Note: the PDK is modified. The flow below ran on ASAP7 with modified .lib files, in which the cells' delays, pin capacitances and power were randomly rescaled. The results are therefore not those of the original ASAP7. The other PDK files (.lef, .gds, wire RC) are unchanged.

===== src/rtl/sr_seq_pkg.sv =====
// Shared types and the S/R excitation rule used by the excitation sequencer.
package sr_seq_pkg;

  typedef enum logic [1:0] {
    IDLE  = 2'd0,
    DRIVE = 2'd1,
    CHECK = 2'd2,
    HALT  = 2'd3
  } state_t;

  // Excitation encoding is {s, r}; 2'b11 is deliberately absent.
  localparam logic [1:0] EXC_HOLD = 2'b00;
  localparam logic [1:0] EXC_RST  = 2'b01;
  localparam logic [1:0] EXC_SET  = 2'b10;

  function automatic logic [1:0] excite(input logic tgt, input logic shadow);
    if (tgt == shadow) begin
      return EXC_HOLD;
    end else if (tgt) begin
      return EXC_SET;
    end else begin
      return EXC_RST;
    end
  endfunction

endpackage


===== src/rtl/sr_seq_fifo.sv =====
// 1-bit wide synchronous FIFO with wrap-bit pointers; head is read combinationally
// so the consumer can pop and use the value at the same edge.
module sr_seq_fifo #(
  parameter int DEPTH = 4
) (
  input  logic clk,
  input  logic rst,
  input  logic push,
  input  logic din,
  input  logic pop,
  output logic dout,
  output logic full,
  output logic empty
);

  localparam int AW = $clog2(DEPTH);
  localparam logic [AW:0] PTR_ONE = {{AW{1'b0}}, 1'b1};

  logic [AW:0] wr_ptr_q, wr_ptr_d;
  logic [AW:0] rd_ptr_q, rd_ptr_d;
  logic        mem_q [DEPTH];
  logic        mem_d [DEPTH];
  logic        do_push;
  logic        do_pop;

  assign empty   = (wr_ptr_q == rd_ptr_q);
  assign full    = (wr_ptr_q[AW] != rd_ptr_q[AW]) &&
                   (wr_ptr_q[AW-1:0] == rd_ptr_q[AW-1:0]);
  assign do_pop  = pop && !empty;
  // A pop frees the slot in the same edge, so a full FIFO still accepts a push then.
  assign do_push = push && (!full || do_pop);
  assign dout    = mem_q[rd_ptr_q[AW-1:0]];

  always_comb begin
    mem_d    = mem_q;
    wr_ptr_d = wr_ptr_q;
    rd_ptr_d = rd_ptr_q;
    if (do_push) begin
      mem_d[wr_ptr_q[AW-1:0]] = din;
      wr_ptr_d                = wr_ptr_q + PTR_ONE;
    end
    if (do_pop) begin
      rd_ptr_d = rd_ptr_q + PTR_ONE;
    end
  end

  always_ff @(posedge clk) begin
    if (rst) begin
      wr_ptr_q <= '0;
      rd_ptr_q <= '0;
    end else begin
      wr_ptr_q <= wr_ptr_d;
      rd_ptr_q <= rd_ptr_d;
    end
  end

  always_ff @(posedge clk) begin
    mem_q <= mem_d;
  end

endmodule


===== src/rtl/sr_excitation_sequencer.sv =====
// Drives S/R excitations for a queued stream of target bits and verifies the
// flip-flop's q/qb feedback one cycle after each excitation.
module sr_excitation_sequencer
  import sr_seq_pkg::*;
#(
  parameter int DEPTH       = 4,
  parameter int CNT_W       = 8,
  parameter bit STOP_ON_ERR = 1'b0
) (
  input  logic             clk,
  input  logic             rst,
  input  logic             in_valid,
  input  logic             in_bit,
  output logic             in_ready,
  output logic             s,
  output logic             r,
  input  logic             q_fb,
  input  logic             qb_fb,
  input  logic             err_clr,
  output logic             busy,
  output logic             err,
  output logic [CNT_W-1:0] err_cnt
);

  localparam logic [CNT_W-1:0] CNT_ONE = {{(CNT_W-1){1'b0}}, 1'b1};

  state_t           state_q, state_d;
  logic             tgt_q, tgt_d;
  logic             shadow_q, shadow_d;
  logic             s_q, s_d;
  logic             r_q, r_d;
  logic             err_q, err_d;
  logic [CNT_W-1:0] err_cnt_q, err_cnt_d;

  logic fifo_push;
  logic fifo_pop;
  logic fifo_dout;
  logic fifo_full;
  logic fifo_empty;
  logic check_pass;

  assign in_ready  = !fifo_full && (state_q != HALT);
  assign fifo_push = in_valid && in_ready;
  assign busy      = (state_q != IDLE) || !fifo_empty;
  assign s         = s_q;
  assign r         = r_q;
  assign err       = err_q;
  assign err_cnt   = err_cnt_q;

  sr_seq_fifo #(
    .DEPTH(DEPTH)
  ) u_fifo (
    .clk  (clk),
    .rst  (rst),
    .push (fifo_push),
    .din  (in_bit),
    .pop  (fifo_pop),
    .dout (fifo_dout),
    .full (fifo_full),
    .empty(fifo_empty)
  );

  always_comb begin
    state_d    = state_q;
    tgt_d      = tgt_q;
    shadow_d   = shadow_q;
    s_d        = 1'b0;
    r_d        = 1'b0;
    err_d      = err_q;
    err_cnt_d  = err_cnt_q;
    fifo_pop   = 1'b0;
    check_pass = 1'b0;

    if (err_clr) begin
      err_d = 1'b0;
    end

    case (state_q)
      IDLE: begin
        if (!fifo_empty) begin
          fifo_pop   = 1'b1;
          tgt_d      = fifo_dout;
          {s_d, r_d} = excite(fifo_dout, shadow_q);
          state_d    = DRIVE;
        end
      end

      DRIVE: begin
        state_d = CHECK;
      end

      CHECK: begin
        // An unknown feedback value falls through to the fail branch.
        if ((q_fb == tgt_q) && (qb_fb == ~q_fb)) begin
          check_pass = 1'b1;
        end else begin
          check_pass = 1'b0;
        end

        if (check_pass) begin
          shadow_d = tgt_q;
        end else begin
          err_d = 1'b1;
          if (err_cnt_q != {CNT_W{1'b1}}) begin
            err_cnt_d = err_cnt_q + CNT_ONE;
          end
          if (q_fb == 1'b1) begin
            shadow_d = 1'b1;
          end else begin
            shadow_d = 1'b0;
          end
        end

        if (!check_pass && STOP_ON_ERR) begin
          state_d = HALT;
        end else if (!fifo_empty) begin
          // Back-to-back: the next excitation is based on the just-resolved shadow.
          fifo_pop   = 1'b1;
          tgt_d      = fifo_dout;
          {s_d, r_d} = excite(fifo_dout, shadow_d);
          state_d    = DRIVE;
        end else begin
          state_d = IDLE;
        end
      end

      HALT: begin
        if (err_clr) begin
          state_d = IDLE;
        end
      end

      default: begin
        state_d = IDLE;
      end
    endcase
  end

  always_ff @(posedge clk) begin
    if (rst) begin
      state_q   <= IDLE;
      tgt_q     <= 1'b0;
      shadow_q  <= 1'b0;
      s_q       <= 1'b0;
      r_q       <= 1'b0;
      err_q     <= 1'b0;
      err_cnt_q <= '0;
    end else begin
      state_q   <= state_d;
      tgt_q     <= tgt_d;
      shadow_q  <= shadow_d;
      s_q       <= s_d;
      r_q       <= r_d;
      err_q     <= err_d;
      err_cnt_q <= err_cnt_d;
    end
  end

endmodule


===== config.mk =====
export PLATFORM = asap7
export DESIGN_NAME = sr_excitation_sequencer
export DESIGN_NICKNAME = d
export VERILOG_FILES = /design/src/rtl/sr_seq_pkg.sv /design/src/rtl/sr_seq_fifo.sv /design/src/rtl/sr_excitation_sequencer.sv
export SDC_FILE = /design/constraint.sdc
export NUM_CORES = 1
export LEC_CHECK = 0
export ABC_AREA = 0
export BUFFER_PORTS_ARGS = -buffer_cell BUFx4_ASAP7_75t_R
export CORE_MARGIN = 2.5
export CORE_UTILIZATION = 63
export CORNER = TC
export CTS_BUF_LIST = BUFx4_ASAP7_75t_R BUFx8_ASAP7_75t_R
export DETAILED_ROUTE_END_ITERATION = 8
export PLACE_DENSITY = 0.88
export SETUP_SLACK_MARGIN = 15.0
export SLEW_MARGIN = 0
export SYNTH_ARGS = -nofsm -noshare
export SYNTH_HDL_FRONTEND = slang
export SYNTH_SLANG_ARGS = --single-unit
export TC_NLDM_LIB_FILES = /design/modified/asap7sc7p5t_AO_RVT_TT_nldm_211120.lib /design/modified/asap7sc7p5t_INVBUF_RVT_TT_nldm_220122.lib /design/modified/asap7sc7p5t_OA_RVT_TT_nldm_211120.lib /design/modified/asap7sc7p5t_SIMPLE_RVT_TT_nldm_211120.lib /design/modified/asap7sc7p5t_SEQ_RVT_TT_nldm_220123.lib

===== constraint.sdc =====
# times in ps, capacitances in fF
create_clock -name clk -period 500 [get_ports clk]
set_clock_uncertainty 5 [all_clocks]
set_input_delay 25 -clock clk [delete_from_list [all_inputs] [get_ports clk]]
set_output_delay 25 -clock clk [all_outputs]
set_load 1 [all_outputs]

===== asap7_excerpts/config.mk =====
# From asap7/config.mk (excerpt)
# A value set with ?= is a default, which the design's own settings replace.
export DONT_USE_CELLS          = *x1p*_ASAP7* *xp*_ASAP7*
export DONT_USE_CELLS          += SDF* ICG*
export IO_PLACER_H             ?= M4
export IO_PLACER_V             ?= M5
export PLACE_DENSITY ?= 0.60
export MIN_ROUTING_LAYER       ?= M2
export MIN_CLK_ROUTING_LAYER   ?= M4
export MAX_ROUTING_LAYER       ?= M7

===== asap7_excerpts/tech.lef =====
# From asap7/lef/asap7_tech_1x_201209.lef (excerpt)
LAYER M1
  TYPE ROUTING ;
  DIRECTION VERTICAL ;
  PITCH 0.036 ;
  WIDTH 0.018 ;
END M1
LAYER M2
  TYPE ROUTING ;
  DIRECTION HORIZONTAL ;
  WIDTH 0.018 ;
  PITCH 0.045 0.036 ;
END M2
LAYER M3
  TYPE ROUTING ;
  DIRECTION VERTICAL ;
  PITCH 0.036 ;
  WIDTH 0.018 ;
END M3
LAYER M4
  TYPE ROUTING ;
  DIRECTION HORIZONTAL ;
  PITCH 0.048 ;
  WIDTH 0.024 ;
END M4
LAYER M5
  TYPE ROUTING ;
  DIRECTION VERTICAL ;
  PITCH 0.048 ;
  WIDTH 0.024 ;
END M5
LAYER M6
  TYPE ROUTING ;
  DIRECTION HORIZONTAL ;
  PITCH 0.064 ;
  WIDTH 0.032 ;
END M6
LAYER M7
  TYPE ROUTING ;
  DIRECTION VERTICAL ;
  PITCH 0.064 ;
  WIDTH 0.032 ;
  TYPE ROUTING ;
  DIRECTION VERTICAL ;
END M7
# From asap7/lef/asap7sc7p5t_28_R_1x_220121a.lef (excerpt)
SITE asap7sc7p5t
  CLASS CORE ;
  SIZE 0.054 BY 0.270 ;
END asap7sc7p5t

===== asap7_excerpts/setRC.tcl =====
# From asap7/setRC.tcl (excerpt)
# kohm/um and fF/um, for estimates until the routed wires are extracted.
set_layer_rc -layer M2 -resistance 4.62311E-02 -capacitance 1.84542E-01
set_layer_rc -layer M3 -resistance 3.63251E-02 -capacitance 1.53955E-01
set_layer_rc -layer M4 -resistance 2.03083E-02 -capacitance 1.89434E-01
set_layer_rc -layer M5 -resistance 1.93005E-02 -capacitance 1.71593E-01
set_layer_rc -layer M6 -resistance 1.18619E-02 -capacitance 1.76146E-01
set_layer_rc -layer M7 -resistance 1.25311E-02 -capacitance 1.47030E-01
set_wire_rc -signal -resistance 3.23151E-02 -capacitance 1.73323E-01
set_wire_rc -clock -resistance 5.13971E-02 -capacitance 1.44549E-01

===== asap7_excerpts/modified/cells.lib =====
/* Modified .lib (not the original ASAP7 values) */
/* Excerpt of the modified library that the flow read. Cells: for some kinds of gate, the type with
   the most instances after synthesis (run 1). It also covers part of the worst setup path after
   synthesis (run 1). Delay tables are given for some arcs of that path, cut to the rows and columns
   near its slews and loads. Of an arc's conditions, only those that set its delay on the path are
   kept. The other tables are samples, cut to their first index points. Units and nominal
   conditions, the same in each file, are given once. Other cells, attributes and tables are
   omitted. */
/* /design/modified/asap7sc7p5t_AO_RVT_TT_nldm_211120.lib (modified) */
library (asap7sc7p5t_AO_RVT_TT_nldm_211120) {
  delay_model : table_lookup;
  capacitive_load_unit (1,ff);
  leakage_power_unit : "1pW";
  time_unit : "1ps";
  voltage_unit : "1V";
  nom_voltage : 0.7;
  lu_table_template (delay_template_7x7_x1) {
    variable_1 : input_net_transition;
    variable_2 : total_output_net_capacitance;
  }
  cell (AO21x1_ASAP7_75t_R) {
    area : 0.08748;
    leakage_power () {
      value : 262.079;
    }
    pin (Y) {
      direction : output;
      function : "(A1 * A2) + (B)";
      timing () {
        related_pin : "A1";
        timing_sense : positive_unate;
        timing_type : combinational;
        cell_rise (delay_template_7x7_x1) {
          index_1 ("5, 10");
          index_2 ("0.72, 1.44");
          values ( \
            "21.2039, 25.3657", \
            "22.6128, 26.7726" \
          );
        }
      }
    }
    pin (A1) {
      direction : input;
      capacitance : 0.578266;
      rise_capacitance : 0.578266;
      fall_capacitance : 0.569378;
    }
    pin (A2) {
      direction : input;
      capacitance : 0.592821;
      rise_capacitance : 0.592821;
      fall_capacitance : 0.592394;
    }
    pin (B) {
      direction : input;
      capacitance : 0.593566;
      rise_capacitance : 0.58709;
      fall_capacitance : 0.593566;
    }
  }
}
/* /design/modified/asap7sc7p5t_INVBUF_RVT_TT_nldm_220122.lib (modified) */
library (asap7sc7p5t_INVBUF_RVT_TT_nldm_211120) {
  lu_table_template (delay_template_7x7_x1) {
    variable_1 : input_net_transition;
    variable_2 : total_output_net_capacitance;
  }
  power_lut_template (power_template_7x7_x1) {
    variable_1 : input_transition_time;
    variable_2 : total_output_net_capacitance;
  }
  cell (BUFx6f_ASAP7_75t_R) {
    area : 0.1458;
    leakage_power () {
      value : 544.332;
    }
    pin (Y) {
      direction : output;
      function : "A";
      timing () {
        related_pin : "A";
        timing_sense : positive_unate;
        timing_type : combinational;
        cell_rise (delay_template_7x7_x1) {
          index_1 ("5, 10, 20, 40");
          index_2 ("2.88, 5.76, 11.52");
          values ( \
            "26.1462, 30.4565, 38.026", \
            "29.2274, 33.5288, 41.1091", \
            "35.1114, 39.3953, 46.9441", \
            "43.9843, 48.3994, 56.0312" \
          );
        }
      }
    }
    pin (A) {
      direction : input;
      capacitance : 0.950267;
      rise_capacitance : 0.949335;
      fall_capacitance : 0.950267;
    }
  }
  cell (INVx1_ASAP7_75t_R) {
    area : 0.04374;
    leakage_power () {
      value : 116.642;
    }
    pin (Y) {
      direction : output;
      function : "!A";
      timing () {
        related_pin : "A";
        timing_sense : negative_unate;
        timing_type : combinational;
        cell_rise (delay_template_7x7_x1) {
          index_1 ("5, 10");
          index_2 ("0.72, 1.44");
          values ( \
            "10.5679, 15.0571", \
            "13.31, 17.7723" \
          );
        }
      }
      internal_power () {
        related_pin : "A";
        rise_power (power_template_7x7_x1) {
          index_1 ("5, 10, 20");
          index_2 ("0.72, 1.44");
          values ( \
            "0.168991, 0.173412", \
            "0.161569, 0.165741", \
            "0.158967, 0.161604" \
          );
        }
      }
    }
    pin (A) {
      direction : input;
      capacitance : 0.613729;
      rise_capacitance : 0.613729;
      fall_capacitance : 0.613451;
    }
  }
}
/* /design/modified/asap7sc7p5t_OA_RVT_TT_nldm_211120.lib (modified) */
library (asap7sc7p5t_OA_RVT_TT_nldm_211120) {
  lu_table_template (delay_template_7x7_x1) {
    variable_1 : input_net_transition;
    variable_2 : total_output_net_capacitance;
  }
  cell (OA211x2_ASAP7_75t_R) {
    area : 0.11664;
    leakage_power () {
      value : 427.804;
    }
    pin (Y) {
      direction : output;
      function : "(A1 * B * C) + (A2 * B * C)";
    }
    pin (A1) {
      direction : input;
      capacitance : 0.507616;
      rise_capacitance : 0.502448;
      fall_capacitance : 0.507616;
    }
    pin (A2) {
      direction : input;
      capacitance : 0.537584;
      rise_capacitance : 0.537317;
      fall_capacitance : 0.537584;
    }
    pin (B) {
      direction : input;
      capacitance : 0.409564;
      rise_capacitance : 0.409564;
      fall_capacitance : 0.403051;
    }
    pin (C) {
      direction : input;
      capacitance : 0.420632;
      rise_capacitance : 0.420632;
      fall_capacitance : 0.41169;
    }
  }
  cell (OA31x2_ASAP7_75t_R) {
    area : 0.2187;
    pin (Y) {
      direction : output;
      function : "(A1 * B1) + (A2 * B1) + (A3 * B1)";
      timing () {
        related_pin : "A2";
        timing_sense : positive_unate;
        timing_type : combinational;
        cell_rise (delay_template_7x7_x1) {
          index_1 ("20, 40");
          index_2 ("2.88, 5.76, 11.52");
          values ( \
            "61.9479, 73.9442, 95.5681", \
            "73.012, 85.0284, 106.626" \
          );
        }
      }
    }
    pin (A1) {
      direction : input;
      capacitance : 0.917026;
      rise_capacitance : 0.900186;
      fall_capacitance : 0.917026;
    }
    pin (A2) {
      direction : input;
      capacitance : 0.92177;
      rise_capacitance : 0.906616;
      fall_capacitance : 0.92177;
    }
    pin (A3) {
      direction : input;
      capacitance : 1.10619;
      rise_capacitance : 1.10619;
      fall_capacitance : 1.10466;
    }
    pin (B1) {
      direction : input;
      capacitance : 0.521872;
      rise_capacitance : 0.521872;
      fall_capacitance : 0.513811;
    }
  }
}
/* /design/modified/asap7sc7p5t_SIMPLE_RVT_TT_nldm_211120.lib (modified) */
library (asap7sc7p5t_SIMPLE_RVT_TT_nldm_211120) {
  lu_table_template (delay_template_7x7_x1) {
    variable_1 : input_net_transition;
    variable_2 : total_output_net_capacitance;
  }
  power_lut_template (power_template_7x7_x1) {
    variable_1 : input_transition_time;
    variable_2 : total_output_net_capacitance;
  }
  cell (AND3x1_ASAP7_75t_R) {
    area : 0.08748;
    leakage_power () {
      value : 186.406;
    }
    pin (Y) {
      direction : output;
      function : "(A * B * C)";
      timing () {
        related_pin : "C";
        timing_sense : positive_unate;
        timing_type : combinational;
        cell_rise (delay_template_7x7_x1) {
          index_1 ("10, 20, 40, 80");
          index_2 ("0.72, 1.44");
          values ( \
            "33.5125, 38.6768", \
            "35.9294, 41.0803", \
            "39.934, 45.2113", \
            "46.0674, 51.4554" \
          );
        }
      }
      internal_power () {
        related_pin : "C";
        rise_power (power_template_7x7_x1) {
          index_1 ("5, 10");
          index_2 ("0.72, 1.44, 2.88");
          values ( \
            "0.107688, 0.112385, 0.117434", \
            "0.104147, 0.108629, 0.113708" \
          );
        }
      }
    }
    pin (A) {
      direction : input;
      capacitance : 0.536677;
      rise_capacitance : 0.536083;
      fall_capacitance : 0.536677;
    }
    pin (B) {
      direction : input;
      capacitance : 0.503244;
      rise_capacitance : 0.503244;
      fall_capacitance : 0.492402;
    }
    pin (C) {
      direction : input;
      capacitance : 0.502584;
      rise_capacitance : 0.502584;
      fall_capacitance : 0.490742;
    }
  }
  cell (NAND2x1_ASAP7_75t_R) {
    area : 0.08748;
    leakage_power () {
      value : 237.212;
    }
    pin (Y) {
      direction : output;
      function : "(!A) + (!B)";
      timing () {
        related_pin : "A";
        timing_sense : negative_unate;
        timing_type : combinational;
        cell_rise (delay_template_7x7_x1) {
          index_1 ("5, 10");
          index_2 ("0.72, 1.44, 2.88");
          values ( \
            "17.3298, 22.28, 31.9351", \
            "20.1945, 25.3072, 34.9301" \
          );
        }
      }
    }
    pin (A) {
      direction : input;
      capacitance : 0.92087;
      rise_capacitance : 0.92087;
      fall_capacitance : 0.887193;
    }
    pin (B) {
      direction : input;
      capacitance : 0.921008;
      rise_capacitance : 0.919624;
      fall_capacitance : 0.921008;
    }
  }
  cell (NOR2x1_ASAP7_75t_R) {
    area : 0.08748;
    leakage_power () {
      value : 226.493;
    }
    pin (Y) {
      direction : output;
      function : "(!A * !B)";
      timing () {
        related_pin : "A";
        timing_sense : negative_unate;
        timing_type : combinational;
        cell_rise (delay_template_7x7_x1) {
          index_1 ("5, 10");
          index_2 ("0.72, 1.44, 2.88");
          values ( \
            "11.2054, 14.5927, 21.2658", \
            "13.0207, 16.4348, 23.1426" \
          );
        }
      }
    }
    pin (A) {
      direction : input;
      capacitance : 0.811102;
      rise_capacitance : 0.780632;
      fall_capacitance : 0.811102;
    }
    pin (B) {
      direction : input;
      capacitance : 0.823916;
      rise_capacitance : 0.823916;
      fall_capacitance : 0.821915;
    }
  }
  cell (OR2x2_ASAP7_75t_R) {
    area : 0.08748;
    pin (Y) {
      direction : output;
      function : "(A) + (B)";
      timing () {
        related_pin : "B";
        timing_sense : positive_unate;
        timing_type : combinational;
        cell_rise (delay_template_7x7_x1) {
          index_1 ("5, 10, 20, 40");
          index_2 ("1.44, 2.88");
          values ( \
            "19.8501, 23.6208", \
            "21.736, 25.5728", \
            "25.4549, 29.1907", \
            "31.6427, 35.4583" \
          );
        }
      }
    }
    pin (A) {
      direction : input;
      capacitance : 0.364836;
      rise_capacitance : 0.35673;
      fall_capacitance : 0.364836;
    }
    pin (B) {
      direction : input;
      capacitance : 0.37495;
      rise_capacitance : 0.37495;
      fall_capacitance : 0.374082;
    }
  }
  cell (OR3x1_ASAP7_75t_R) {
    area : 0.08748;
    leakage_power () {
      value : 194.609;
    }
    pin (Y) {
      direction : output;
      function : "(A) + (B) + (C)";
    }
    pin (A) {
      direction : input;
      capacitance : 0.425886;
      rise_capacitance : 0.425886;
      fall_capacitance : 0.424377;
    }
    pin (B) {
      direction : input;
      capacitance : 0.398205;
      rise_capacitance : 0.390055;
      fall_capacitance : 0.398205;
    }
    pin (C) {
      direction : input;
      capacitance : 0.398411;
      rise_capacitance : 0.389501;
      fall_capacitance : 0.398411;
    }
  }
  cell (XNOR2x2_ASAP7_75t_R) {
    area : 0.16038;
    leakage_power () {
      value : 596.073;
    }
    pin (Y) {
      direction : output;
      function : "(A * B) + (!A * !B)";
    }
    pin (A) {
      direction : input;
      capacitance : 0.671132;
      rise_capacitance : 0.668191;
      fall_capacitance : 0.671132;
    }
    pin (B) {
      direction : input;
      capacitance : 0.64884;
      rise_capacitance : 0.64884;
      fall_capacitance : 0.576681;
    }
  }
  cell (XOR2x1_ASAP7_75t_R) {
    area : 0.17496;
    pin (Y) {
      direction : output;
      function : "(A * !B) + (!A * B)";
      timing () {
        related_pin : "B";
        timing_sense : positive_unate;
        timing_type : combinational;
        when : "!A";
        cell_rise (delay_template_7x7_x1) {
          index_1 ("10, 20, 40");
          index_2 ("0.72, 1.44");
          values ( \
            "29.4493, 33.7911", \
            "33.4459, 37.8465", \
            "39.7668, 44.1672" \
          );
        }
      }
    }
    pin (A) {
      direction : input;
      capacitance : 1.04811;
      rise_capacitance : 1.04811;
      fall_capacitance : 1.03692;
    }
    pin (B) {
      direction : input;
      capacitance : 1.05058;
      rise_capacitance : 1.05058;
      fall_capacitance : 1.02175;
    }
  }
}
/* /design/modified/asap7sc7p5t_SEQ_RVT_TT_nldm_220123.lib (modified) */
library (asap7sc7p5t_SEQ_RVT_TT_nldm_220123) {
  lu_table_template (delay_template_7x7) {
    variable_1 : input_net_transition;
    variable_2 : total_output_net_capacitance;
  }
  power_lut_template (passive_power_template_7x1) {
    variable_1 : input_transition_time;
  }
  cell (DFFHQNx1_ASAP7_75t_R) {
    area : 0.2916;
    leakage_power () {
      value : 340.011;
    }
    pin (QN) {
      direction : output;
      function : "IQN";
      timing () {
        related_pin : "CLK";
        timing_sense : non_unate;
        timing_type : rising_edge;
        cell_rise (delay_template_7x7) {
          index_1 ("5, 10");
          index_2 ("0.72, 1.44");
          values ( \
            "49.2299, 54.3464", \
            "51.0419, 56.1642" \
          );
        }
      }
    }
    pin (CLK) {
      direction : input;
      capacitance : 0.360799;
      rise_capacitance : 0.360595;
      fall_capacitance : 0.360799;
      internal_power () {
        when : "(!D * !QN)";
        fall_power (passive_power_template_7x1) {
          index_1 ("5, 10, 20");
          values ( \
            "0.642697, 0.638854, 0.632247" \
          );
        }
      }
    }
    pin (D) {
      direction : input;
      capacitance : 0.424705;
      rise_capacitance : 0.424705;
      fall_capacitance : 0.422337;
    }
    ff (IQN,IQNN) {
      clocked_on : "CLK";
      next_state : "!D";
    }
  }
}

# results with the modified .lib
[Word level (Yosys, flattened, before mapping)]
Index checks and enable logic that the tools add are counted.
Word-level totals
  register bits after elaboration: 25
  bits of input ports: 7
  output and inout bits: 13
  logic and storage cells: 84
Operators by class
  add/subtract/negate cells: 3
  magnitude comparators: 3
  eq/ne operators: 14
  muxes and demuxes: 29
  bitwise logic cells: 5
  reductions and logical operators: 17
Operators with widths (number)
  $mux W1: 18
  $mux W2: 5
  $add A8 B1 Y8 const B: 1
  $ne A8 B8 Y1 const B: 1
  $pmux W2 S4: 1
  $logic_and A1 B1 Y1: 7
  $add A3 B1 Y3 const B: 2
  $ge A3 B3 Y1 const B: 2
  $ne A2 B2 Y1 const B: 3
  $not A2 Y3: 2
  $bwmux W4: 1
  $eq A1 B1 Y1: 4
  $eq A2 B2 Y1 const B: 2
  $pmux W1 S2: 2
  $reduce_and A2 Y1: 2
  $eq A3 B3 Y1: 1
  $lt A3 B1 Y1 const B: 1
  $not A1 Y1: 3
  $reduce_and A3 Y1: 1
  $bmux W1 S2: 1
  $demux W1 S2: 1
  $eq A2 B1 Y1 const B: 1
  $eq A2 B2 Y1: 1
  $logic_not A1 Y1: 2
  5 further kinds: 6

[Longest topological paths before layout]
Gate-level depths: netlist (run 1).
  word-level depth: 11
  mapped depth: 7
  mapped depth without buffers: 5

[By module]
A second synthesis (run 1) with hierarchy kept.
Second synthesis, totals
  cells, all modules: 159
  area total of the unflattened synthesis: 19.960 um2
Modules (own cells, without submodules)
  sr_excitation_sequencer: times used 1, cells an instance 89, area an instance 10.950 um2, sequential area each 4.374 um2
  sr_seq_fifo: times used 1, cells an instance 70, area an instance 9.010 um2, sequential area each 2.916 um2

[Worst setup path before layout (run 1)]
OpenSTA, ideal clock, no wires.
  path type: reg-to-reg
  start point: register u_fifo.wr_ptr_q[1]
  end point: register u_fifo.mem_q[1] (netlist name)
  setup time: 19.4 ps
  data arrival time: 333.0 ps
  required time: 475.6 ps
  path slack: 142.6 ps
  cell stages (with the launch flop): 8
  path buffers: 2
  clock period less this slack: 357.4 ps
  cell sequence: DFFHQNx1 > BUFx6f > XOR2x1 > OA31x2 > AND3x2 > AND3x1 > OR2x2 > BUFx6f
On the way
  cells in the longest elaborated chain, start to end: 6
  elaborated cells on any way between the ends: 19
  classes of those cells: 2 x order compare; 2 x eq/ne; 5 x mux; 1 x bitwise; 9 x reduce/logical
RTL lines
  from (decl): line sr_seq_fifo.sv:19  | logic [AW:0] wr_ptr_q, wr_ptr_d;
  from (signal assigned): line sr_seq_fifo.sv:52  | wr_ptr_q <= wr_ptr_d;
  $eq A2 B2 Y1: line sr_seq_fifo.sv:28  | (wr_ptr_q[AW-1:0] == rd_ptr_q[AW-1:0]);
  $logic_and A1 B1 Y1: line sr_seq_fifo.sv:27  | assign full = (wr_ptr_q[AW] != rd_ptr_q[AW]) &&
  $logic_not A1 Y1: line sr_excitation_sequencer.sv:42  | assign in_ready = !fifo_full && (state_q != HALT);
  $logic_and A1 B1 Y1: line sr_excitation_sequencer.sv:42
  named net in_ready: line sr_excitation_sequencer.sv:14  | output logic in_ready,
  $logic_and A1 B1 Y1: line sr_excitation_sequencer.sv:43  | assign fifo_push = in_valid && in_ready;
  $logic_and A1 B1 Y1: line sr_seq_fifo.sv:31  | assign do_push = push && (!full || do_pop);
  to (signal assigned): line sr_seq_fifo.sv:58  | mem_q <= mem_d;
  to (decl): line sr_seq_fifo.sv:21  | logic mem_q [DEPTH];
The timed path passes the listed nets, and every way through them passes these cells.
A chain may end at the register's enable or synchronous reset.

[Worst setup path in the final report (run 1)]
  start point: register u_fifo.wr_ptr_q[1]
  end point: output busy
On the way
  cells in the longest elaborated chain, start to end: 3
RTL lines
  $eq A3 B3 Y1: line sr_seq_fifo.sv:26  | assign empty = (wr_ptr_q == rd_ptr_q);
  $logic_not A1 Y1: line sr_excitation_sequencer.sv:44  | assign busy = (state_q != IDLE) || !fifo_empty;
  $logic_or A1 B1 Y1: line sr_excitation_sequencer.sv:44
  to (decl): line sr_excitation_sequencer.sv:20  | output logic busy,
Every way passes these cells.

[The excerpt's cells in the synthesized netlist (run 1)]
Instances and area
  DFFHQNx1: number 25, total area 7.290 um2
  INVx1: number 24, total area 1.050 um2
  AND3x1: number 12, total area 1.050 um2
  OR3x1: number 9, total area 0.787 um2
  NAND2x1: number 8, total area 0.700 um2
  NOR2x1: number 8, total area 0.700 um2
  OA211x2: number 5, total area 0.583 um2
  AO21x1: number 5, total area 0.437 um2
  OR2x2: number 5, total area 0.437 um2
  XNOR2x2: number 4, total area 0.642 um2
  BUFx6f: number 4, total area 0.583 um2
  XOR2x1: number 2, total area 0.350 um2
  OA31x2: number 1, total area 0.219 um2
  other types (16): number 34, total area 3.864 um2
  total: number 146, total area 18.692 um2

[Worst setup path after synthesis (run 1), arc by arc]
OpenSTA, ideal clock, no wires.
Launch
  path type: reg-to-reg
  launch clock arrival: 0.0 ps
Arcs
  DFFHQNx1: arc CLK->QN, transitions rise->rise, slew at the input 0.0 ps, output load 0.95 fF, cell delay 49.0 ps, arrival at the output 49.0 ps
  BUFx6f: arc A->Y, transitions rise->rise, slew at the input 21.1 ps, output load 6.05 fF, cell delay 40.3 ps, arrival at the output 89.3 ps
  XOR2x1: arc B->Y, transitions rise->rise, slew at the input 23.8 ps, output load 0.91 fF, cell delay 35.8 ps, arrival at the output 125.1 ps
  OA31x2: arc A2->Y, transitions rise->rise, slew at the input 26.4 ps, output load 3.55 fF, cell delay 68.3 ps, arrival at the output 193.4 ps
  AND3x2: arc C->Y, transitions rise->rise, slew at the input 40.6 ps, output load 3.53 fF, cell delay 55.7 ps, arrival at the output 249.1 ps
  AND3x1: arc C->Y, transitions rise->rise, slew at the input 33.5 ps, output load 0.37 fF, cell delay 36.1 ps, arrival at the output 285.2 ps
  OR2x2: arc B->Y, transitions rise->rise, slew at the input 14.5 ps, output load 0.95 fF, cell delay 22.1 ps, arrival at the output 307.4 ps
  BUFx6f: arc A->Y, transitions rise->rise, slew at the input 10.2 ps, output load 0.42 fF, cell delay 25.7 ps, arrival at the output 333.0 ps
At the end point
  data arrival time: 333.0 ps
  required time: 475.6 ps
  path slack: 142.6 ps

# results with the modified .lib
==> results by group, run 1 <==
Global route
  – Pin count of the biggest net entering global routing: 16
  – First-pass GRT wire length: ~510 um
  – Vias in the first global route: roughly 1200
  – Grt total ovfl: 0
  – Gr usage total: 0.0351

Pwr
  – Maximum VDD drop: between 6 and 7 mV
  – Sw Share: 0.269
  – Combinational share of power: 0.385
  – Sequential share of power: 0.479
  – Pint: ~160 uW
  – Pwr Density: between 9000 and 10000 mW/mm2
  – LEAKAGE: 0.0359 uW
  – Clock share of power: 0.136
  – P_sw: between 50 and 60 uW

Clocking
  – CTS H-tree lvls: 1
  – Setup repair bufs after CTS: 0
  – Clk buf depth: 2
  – Clk root buf: BUFx4
  – Clock slew at reported path FFs: around 40 ps
  – CTS tree: built
  – Total CTS buffers: 3
  – Post_cts resized: 0
  – CTS Hold Bufs: 4
  – Worst-Skew Late Latency: around 97 ps
  – Sink Count: 25

Setup path
  – Slowest stage cell, crit path: DFFHQNx1
  – Kind of end point of the critical path: primary output
  – Startpoint Class: flop
  – CP Data Required Time: approximately 470 ps
  – Reg2reg end: u_fifo.wr_ptr_q[2]$_SDFFE_PP0P_
  – Worst Setup EP: busy
  – Worst-path fanout max: 8
  – Worst path bufs/invs: 2
  – Worst Setup SP: u_fifo.wr_ptr_q[1]$_SDFFE_PP0P_
  – FF-to-FF Start: u_fifo.rd_ptr_q[1]$_SDFFE_PP0P_
  – Critical-path cell list: XNOR2x2 > AND5x1 > INVx1 > BUFx4
  – Worst R2R Path Depth: 5
  – Top delay family on crit path: flip-flops
  – Crit-path max cell delay: approximately 91 ps
  – Worst Setup Path Type: reg2out
  – Reg-to-reg slack, setup: roughly 140 ps
  – Data arrival, critical path: 374 ps
  – CP Depth: 4

STA
  – Max Slew Vio Count: 0
  – Worst-Margin Slew: roughly 150 ps
  – Final hold viol count: 1
  – WHS: -0.135 ps
  – Final setup violation count: 0
  – Tmin final: about 400 ps
  – Setup_tns: 0 ps
  – Final cycle utilization of the critical path: 0.807
  – F_max: between 2 and 2.5 GHz
  – RSZ-0062 raised after global routing: no
  – Max-slew headroom: 0.517

Route
  – Initial DRC Count: 21
  – WL M2: between 100 and 150 um
  – Via count: 1203
  – Via/cell ratio: about 6
  – Final WL: roughly 320 um
  – WL/cell: between 1.5 and 2 um
  – Post-route ant nets: 0
  – Drt pass-1 iters: 2
  – DRC: 0
  – Routed wl M4: 26 um
  – M3 Wirelength: approximately 150 um

Synthesis
  – Synthesized flop and latch total: 25
  – Post-Syn Nets: roughly 150
  – Cell Area, Synth: ~19 um2
  – Mean Syn Cell Area: between 0.1 and 0.15 um2
  – Count of cell types in the netlist: 29
  – Yosys warns: 1
  – Cell count after synthesis: roughly 150
  – Sequential fraction of the synthesis area: 0.390

Die
  – Rows: 19
  – Initial Util: 0.675
  – Top-Level Pins: 20
  – Total core area: between 20 and 30 um2
  – Die Width: 10.4 um
  – Die height: 10.4 um
  – Full die area: 109 um2

Finish
  – Layout area overhead: 15.4%
  – Final Cell Area: about 22 um2
  – Non-Filler Instances: a little over 200
  – Antenna cell count: 0
  – Nets: ~170
  – Share of cells above drive strength 1: 0.337
  – # fillers: roughly 140

Run status
  – Status: finished, violations left
  – Violated checks: hold timing

Place
  – DP Wirelength: about 250 um
  – IO buf count: 19
  – Placed Cells: about 190
  – GPL Wtd Cong: 0.465
  – Post-DP Area: slightly above 20 um2

Flow run
  – Max Cap Viol: 0

Min path
  – Worst min path class: in2reg
layer usage:
| metal | vias up | share of wire | track usage |
|---|---|---|---|
| M7 | - | 0 | 0 |
| M1 | 512 | - | - |
| M2 | 627 | 0.40 | 0.0756 |
| M5 | 0 | 0.035 | 0.0114 |
| M4 | 18 | 0.083 | 0.0160 |
| M6 | 0 | 0 | 0 |
| M3 | 46 | 0.48 | 0.0676 |
power by group through the flow:
stage / Clock (uW) / Combinational, uW / Sequential, uW
floorplan: 0 / 83.1 / 99.6
global placement: 0 / 80.1 / 105
detailed placement: 0 / 81.6 / 106
CTS: 29.0 / 82.3 / 102
global route: 30.7 / 86.1 / 103
finish: 29.0 / 82.2 / 102
sequential cells by signal, summed over array words and instances, names as in the netlist, 2 cells and up:
name	cells
u_fifo.wr_ptr_q	3
state_q	2
u_fifo.mem_q	4
u_fifo.rd_ptr_q	3
err_cnt	8
worst reg2reg max path, delay by kind of cell (launching register included):
kind / cells / stage delay (ps)
flip-flops: 1 / 91
AO/OA/AOI/OAI: 1 / 74
XOR/XNOR: 2 / 88
AND/OR/NAND/NOR: 2 / 97
synthesized netlist by cell type (all sizes together):
master | count | area [um2]
NOR2 | 8 | 0.700
OR4 | 2 | 0.204
DFFHQN | 25 | 7.29
AND2 | 4 | 0.350
AOI211 | 1 | 0.175
XNOR2 | 5 | 0.816
BUF | 9 | 0.962
NAND2 | 8 | 0.700
XOR2 | 3 | 0.510
AO21 | 5 | 0.437
OR3 | 9 | 0.787
AND5 | 1 | 0.117
NOR3 | 1 | 0.160
AND4 | 1 | 0.117
AOI21 | 4 | 0.467
OA21 | 4 | 0.408
OR2 | 5 | 0.437
OAI21 | 5 | 0.583
INV | 24 | 1.05
AND3 | 13 | 1.15
AO31 | 1 | 0.233
OA31 | 1 | 0.219
OR5 | 2 | 0.233
OA211 | 5 | 0.583
logic make-up after synthesis:
group,share of synthesized area
AOI/OAI and AO/OA,0.166
xor gates and xnor gates,0.0710
buffers and inverters,0.108
DFF,0.390
and+or+nand+nor,0.265
cell usage in the layout (no fill, tap or decap), types with 2 or more instances in the layout:
cell,count
NOR2x1,8
OR2x2,5
AND3x1,12
OR4x1,2
BUFx2,6
NAND2x1,8
BUFx4,22
AOI21x1,4
XOR2x1,2
XNOR2x2,4
DFFHQNx1,25
INVx1,24
OR5x1,2
OA21x2,4
OR3x1,9
AO21x1,5
OA211x2,5
OAI21x1,5
AND2x2,4
worst min path at each step:
stage	from	to	slack (ps)	cells past startpoint
global placement	err_cnt[2]$_SDFFE_PP0P_	err_cnt[2]$_SDFFE_PP0P_	66	1
detailed placement	err_cnt[2]$_SDFFE_PP0P_	err_cnt[2]$_SDFFE_PP0P_	67	1
CTS	rst	r$_SDFF_PP0_	1	4
finish	rst	r$_SDFF_PP0_	-0.1	4
floorplan	in_bit	u_fifo.mem_q[0]$_DFFE_PP_	32	1
global route	rst	r$_SDFF_PP0_	2	4
per-stage QoR:
stage,hold WS (ps),setup slack (ps),util,power (uW)
floorplan,31.9,143,-,183
global route,2.20,82.7,0.779,220
finish,-0.135,96.5,0.779,214
global placement,65.5,144,0.750,185
detailed placement,66.9,137,0.750,187
CTS,1.15,94.5,0.774,214
cell type report:
type	count	area, um2	area share
Clock buffer	3	0.306	0.0142
Clock inverter	1	0.0583	0.00270
Inverter	24	1.05	0.0486
Multi-Input combinational cell	88	9.39	0.435
Sequential cell	25	7.29	0.338
Tap cell	38	1.11	0.0514
Timing Repair Buffer	25	2.38	0.110
Note: power is estimated with default switching activity, not from simulation.
==> run 2, diff against run 1 <==
ABC_AREA = 1   (was 0)
CORE_UTILIZATION = 60   (was 63)
PLACE_DENSITY = 0.83   (was 0.88)
clock period = 380 ps   (was 500 ps; I/O delays follow)
# results with the modified .lib
==> results by group, run 2 <==
Run status
  – Status: finished clean

Setup path
  – Slowest stage cell, crit path: XOR2x2
  – Crit-path max cell delay: 66 ps (-25 ps)
  – Critical-path cell list: XOR2x2 > NOR3x1 > NAND2x1 > BUFx4f
  – CP Data Required Time: 356 ps (-114 ps)
  – Worst-path fanout max: 3 (-5)
  – Worst path bufs/invs: 1 (-1)
  – Kind of end point of the critical path: primary output
  – Top delay family on crit path: XOR/XNOR gates
  – Worst Setup Path Type: reg2out
  – Data arrival, critical path: 331 ps (-42 ps)
  – Startpoint Class: flop

Synthesis
  – Cell count after synthesis: 184 (+26%)
  – Yosys warns: 1 (unchanged)
  – Post-synth ARST share: 0 (unchanged)
  – Top_reg_cell synth: DFFHQNx1
  – Cell Area, Synth: 21.9 um2 (+17%)
  – Area leader, netlist: DFFHQNx1
  – Synth area leaders: DFFHQNx1 33%, NOR2x1 17%, NOR3x1 9.5%
  – Post-Syn Nets: 191 (+25%)
  – Sequential fraction of the synthesis area: 0.333 (-0.0573)
  – Mean Syn Cell Area: 0.119 um2 (-7.0%)
  – Commonest cells in the netlist: 42 x NOR2x1, 41 x INVx1, 25 x DFFHQNx1, 16 x AOI21x1, 13 x NOR3x1
  – Count leader, synth: NOR2x1
  – Synthesized flop and latch total: 25 (unchanged)
  – Count of cell types in the netlist: 22 (-24%)
  – Post-synth top area share: 0.333 (-0.0573)

Pwr
  – Maximum VDD drop: 4.68 mV (-24%)
  – Pwr Density: 12500 mW/mm2 (+26%)
  – Total power: 329 uW (+54%)
  – LEAKAGE: 0.0435 uW (+21%)

Route
  – Post-route ant nets: 0 (unchanged)
  – Via/cell ratio: 5.53 (-6.3%)
  – Final WL: 378 um (+20%)
  – DRC: 0 (unchanged)
  – Initial DRC Count: 34 (+62%)
  – WL/cell: 1.46 um (-5.5%)
  – Drt pass-1 iters: 2 (unchanged)
  – Via count: 1431 (+19%)

Place
  – IO buf count: 19 (unchanged)
  – GPL Wtd Cong: 0.488 (+4.8%)
  – Placed Cells: 242 (+25%)
  – DP Wirelength: 305 um (+23%)

STA
  – F_max: 2.81 GHz
  – Worst-Margin Slew: 80.6 ps (-74.0 ps)
  – Tmin final: 355 ps
  – Final setup violation count: 0 (unchanged)
  – RSZ-0062 raised after global routing: yes
  – Final hold viol count: 0 (-1)
  – Max Slew Vio Count: 0 (unchanged)
  – Final cycle utilization of the critical path: 0.935
  – Max-slew headroom: 0.748 (+0.231)
  – Setup_tns: 0 ps (unchanged)

Die
  – Top-Level Pins: 20 (unchanged)
  – Initial Util: 0.645 (-0.0300)
  – Rows: 21 (+2)
  – Full die area: 122 um2 (+12%)
  – Total core area: 34.0 um2 (+23%)
  – Die height: 11.0 um (+5.7%)
  – Die Width: 11.0 um (+5.7%)

Finish
  – Commonest non-fill, non-tap cell in the layout: NOR2x1
  – Non-Filler Instances: 259 (+27%)
  – Share of cells above drive strength 1: 0.267 (-0.0701)
  – Commonest non-fill, non-tap cells in the layout: 42 x NOR2x1, 41 x INVx1, 25 x DFFHQNx1, 21 x BUFx4, 16 x AOI21x1
  – Antenna cell count: 0 (unchanged)
  – Nets: 225 (+29%)
  – Largest register FFs: 8 (unchanged)
  – # fillers: 163 (+13%)
  – Layout area overhead: 19.9%

Global route
  – Pin count of the biggest net entering global routing: 18 (+2)
  – First-pass GRT wire length: 638 um (+25%)
  – Grt total ovfl: 0 (unchanged)
  – Vias in the first global route: 1430 (+24%)
  – Gr usage total: 0.0396 (+0.00452)

Clocking
  – CTS tree: built
  – Sink Count: 25 (unchanged)
  – CTS H-tree lvls: 1 (unchanged)
  – Clk root buf: BUFx4
  – Clock slew at reported path FFs: 40 ps (about the same)
  – Clk buf depth: 2 (unchanged)
  – Worst-Skew Late Latency: 96 ps (about the same)
  – Total CTS buffers: 3 (unchanged)

Flow run
  – Max Cap Viol: 0 (unchanged)

Min path
  – Worst min path class: in2reg
-- run 2: changes by cell type after synthesis, moves of 4 or more --
| cell | before | now |
|---|---|---|
| AOI21x1 | 4 | 16 |
| INVx1 | 24 | 41 |
| AND3x1 | 12 | 2 |
| OA21x2 | 4 | 0 |
| OR2x2 | 5 | 0 |
| NOR2x1 | 8 | 42 |
| NOR3x1 | 1 | 13 |
| OR3x1 | 9 | 3 |
| OAI21x1 | 5 | 0 |
-- run 2: metrics by stage --
step                hold WS, ps  cell area, um2  utilization  setup WS, ps
finish                    0.975            26.3        0.773          24.6
global placement           68.7            24.7        0.728          40.2
global route               1.55            26.3        0.773          13.0
floorplan                  37.0            21.9            -          45.5
CTS                       0.703            26.1        0.769          15.1
detailed placement         69.1            24.7        0.728          40.0
-- run 2: final cells by class --
cell class | count | area [um2] | share of cell area
Multi-Input combinational cell | 111 | 12.2 | 0.464
Sequential cell | 25 | 7.29 | 0.277
Timing Repair Buffer | 34 | 3.24 | 0.123
Inverter | 43 | 1.91 | 0.0727
Tap cell | 42 | 1.22 | 0.0466
Clock buffer | 4 | 0.408 | 0.0155
-- run 2: logic make-up (layout without fill, tap and decap cells) --
logic type,Yosys count,in the layout,share of synthesized area
AO/OA/AOI/OAI,29,29,0.152
XOR/XNOR,6,6,0.0446
buffers and inverters,48,81,0.110
flip-flops,25,25,0.333
AND/OR/NAND/NOR,76,76,0.360
-- run 2: path summary, 6_finish.rpt --
check | slack (ps) | start | to | depth (start not counted)
hold reg to reg | 75 | u_fifo.mem_q[0]$_DFFE_PP_ | u_fifo.mem_q[0]$_DFFE_PP_ | 2
setup / recovery | 25 | u_fifo.rd_ptr_q[2]$_SDFFE_PP0P_ | busy | 4
hold / removal | 1 | err_clr | err$_SDFF_PP0_ | 4
setup reg to reg | 30 | u_fifo.rd_ptr_q[0]$_SDFFE_PP0P_ | u_fifo.mem_q[3]$_DFFE_PP_ | 8
-- run 2: worst register-to-register path: stages, from the launching register on --
cell	delay, ps
DFFHQNx1	67
XOR2x1	52
NOR2x2	22
AOI21x1	22
BUFx4f	55
NAND2x2	47
NOR3x1	24
NOR2x1	14
BUFx2	34
-- run 2: report_power, final --
group / total (uW) / switching (uW) / internal, uW
clock network: 42.2 / 19.2 / 23.0
registers: 129 / 9.78 / 119
logic: 158 / 76.4 / 81.5
total: 329 / 105 / 223
-- run 2: layer usage --
| metal | GRT usage | routed length [um] | vias to the layer above |
|---|---|---|---|
| M7 | 0 | 0 | - |
| M2 | 0.0819 | 154 | 748 |
| M6 | 0 | 0 | 0 |
| M1 | - | - | 621 |
| M3 | 0.0825 | 187 | 48 |
| M4 | 0.0131 | 20 | 14 |
| M5 | 0.0140 | 15 | 0 |
-- run 2: what timing repair did --
item                       4_1_cts  5_1_grt
hold buffers                     5        0
setup endpoints to repair        2        2
hold endpoints to repair        17        0
resized for setup                1        2
gates cloned                     0        0
setup buffers                    7        1
pin swaps                        2        2
==> run 3, diff against run 2 <==
REMOVE_ABC_BUFFERS = 1   (was unset)
TNS_END_PERCENT = 1   (was unset)
# results with the modified .lib
==> results by group, run 3 (synthesized netlist as in run 2, its figures left out) <==
Clocking
  – Clk root buf: BUFx4
  – Clk buf depth: 2 (unchanged)
  – Sink Count: 25 (unchanged)
  – Clock slew at reported path FFs: 38 ps (-2 ps)
  – Worst-Skew Late Latency: 95 ps (about the same)
  – CTS H-tree lvls: 1 (unchanged)
  – CTS tree: built
  – Total CTS buffers: 3 (unchanged)

Finish
  – Final Cell Area: 26.9 um2 (+2.4%)
  – Commonest non-fill, non-tap cell in the layout: NOR2x1
  – Nets: 232 (+3.1%)
  – Largest register FFs: 8 (unchanged)
  – Commonest non-fill, non-tap cells in the layout: 42 x NOR2x1, 41 x INVx1, 23 x DFFHQNx1, 21 x BUFx4, 18 x BUFx3
  – Layout area overhead: 22.8%
  – Share of cells above drive strength 1: 0.299 (+0.0318)
  – Antenna cell count: 0 (unchanged)
  – # fillers: 168 (+3.1%)

Global route
  – First-pass GRT wire length: 614 um (-3.8%)
  – Pin count of the biggest net entering global routing: 18 (unchanged)
  – Vias in the first global route: 1430 (unchanged)
  – Grt total ovfl: 0 (unchanged)
  – Gr usage total: 0.0379 (-0.00169)

Die
  – Top-Level Pins: 20 (unchanged)
  – Die height: 11.0 um (unchanged)
  – Initial Util: 0.645 (unchanged)
  – Full die area: 122 um2 (unchanged)
  – Die Width: 11.0 um (unchanged)
  – Total core area: 34.0 um2 (unchanged)
  – Rows: 21 (unchanged)

Run status
  – Status: finished clean

STA
  – Tmin final: 353 ps (-2.05 ps)
  – Final cycle utilization of the critical path: 0.930 (-0.00540)
  – Final hold viol count: 0 (unchanged)
  – WHS: 5.63 ps (+4.65 ps)
  – Setup_tns: 0 ps (unchanged)
  – Max-slew headroom: 0.719 (-0.0293)
  – Max Slew Vio Count: 0 (unchanged)
  – F_max: 2.83 GHz (+0.58%)
  – RSZ-0062 raised after global routing: yes
  – Final setup violation count: 0 (unchanged)
  – Setup WS post-layout: 26.7 ps (+2.05 ps)
  – Worst-Margin Slew: 90.0 ps (+9.39 ps)

Setup path
  – Kind of end point of the critical path: primary output
  – Worst Setup Path Type: reg2out
  – Data arrival, critical path: 329 ps (-2 ps)
  – Worst-path fanout max: 3 (unchanged)
  – CP Data Required Time: 356 ps (about the same)
  – FF-to-FF Start: u_fifo.wr_ptr_q[2]$_SDFFE_PP0P_
  – Startpoint Class: flop
  – Worst Setup SP: u_fifo.rd_ptr_q[1]$_SDFFE_PP0P_

Route
  – M3 Wirelength: 189 um (+1.1%)
  – Initial DRC Count: 23 (-32%)
  – DRC: 0 (unchanged)
  – Via/cell ratio: 5.56 (+0.70%)
  – Drt pass-1 iters: 3 (+1)
  – WL/cell: 1.44 um (-1.1%)
  – WL M2: 156 um (+1.3%)
  – Via count: 1480 (+3.4%)
  – Post-route ant nets: 0 (unchanged)
  – Final WL: 384 um (+1.6%)
  – Routed wl M4: 27 um (+35%)

Place
  – GPL Wtd Cong: 0.501 (+2.8%)
  – Pre-CTS setup slack: 38.6 ps (-1.36 ps)
  – DP Wirelength: 305 um (+0.13%)
  – Post-DP Area: 24.7 um2 (unchanged)
  – IO buf count: 19 (unchanged)

Flow run
  – Max Cap Viol: 0 (unchanged)

Pwr
  – Maximum VDD drop: 4.52 mV (-3.6%)
  – Pwr Density: 12500 mW/mm2 (-0.24%)
  – LEAKAGE: 0.0453 uW (+4.0%)

Min path
  – Hold wc startpoint: err_clr
  – Worst min path class: in2reg
## run 3: cell count changes in the layout (fill, tap and decap cells not counted), sizes merged
cell	change
BUF	+7
## run 3: final timing paths
path                          endpoint  slack (ps)  depth (start not counted)
min reg2reg  u_fifo.mem_q[0]$_DFFE_PP_          76                          2
max reg2reg  u_fifo.mem_q[1]$_DFFE_PP_          34                          7
min                     err$_SDFF_PP0_           6                          4
max                               busy          27                          4
## run 3: layout make-up
cell class	count	area [um2]	area share
Inverter	43	1.91	0.0710
Tap cell	42	1.22	0.0455
Sequential cell	25	7.32	0.272
Multi-Input combinational cell	111	12.2	0.454
Timing Repair Buffer	41	3.83	0.143
Clock buffer	4	0.408	0.0152
## run 3: what timing repair did
item / 4_1_cts / 5_1_grt
hold buffers: 4 / 0
setup buffers: 1 / 15
resized for setup: 2 / 2
setup endpoints to repair: 2 / 2
pin swaps: 3 / 2
hold endpoints to repair: 16 / 0
## run 3: stage by stage
stage                     utilization  power (uW)  std cells
after CTS                       0.752         320        251
after global placement          0.728         277        242
final                           0.792         336        266
after global routing            0.792         349        266
after detailed placement        0.728         280        242
after floorplan                     -         249        179
## run 3: power breakdown
part / total (uW) / switching (uW) / internal (uW)
clock network: 41.3 / 18.3 / 23.0
logic: 163 / 74.7 / 88.6
registers: 131 / 11.7 / 120
## run 3: layer usage
metal	share of wire	track usage	vias to the layer above
M1	-	-	634
M2	0.41	0.0791	770
M3	0.49	0.0772	61
M4	0.070	0.0157	15
M5	0.026	0.0117	0
M6	0	0	0
M7	0	0	-
## run 3: worst max-delay path, cell delays in order (launching register included)
cell	delay [ps]
DFFHQNx1	69
XOR2x2	66
NOR3x1	27
NAND2x1	29
BUFx4f	42
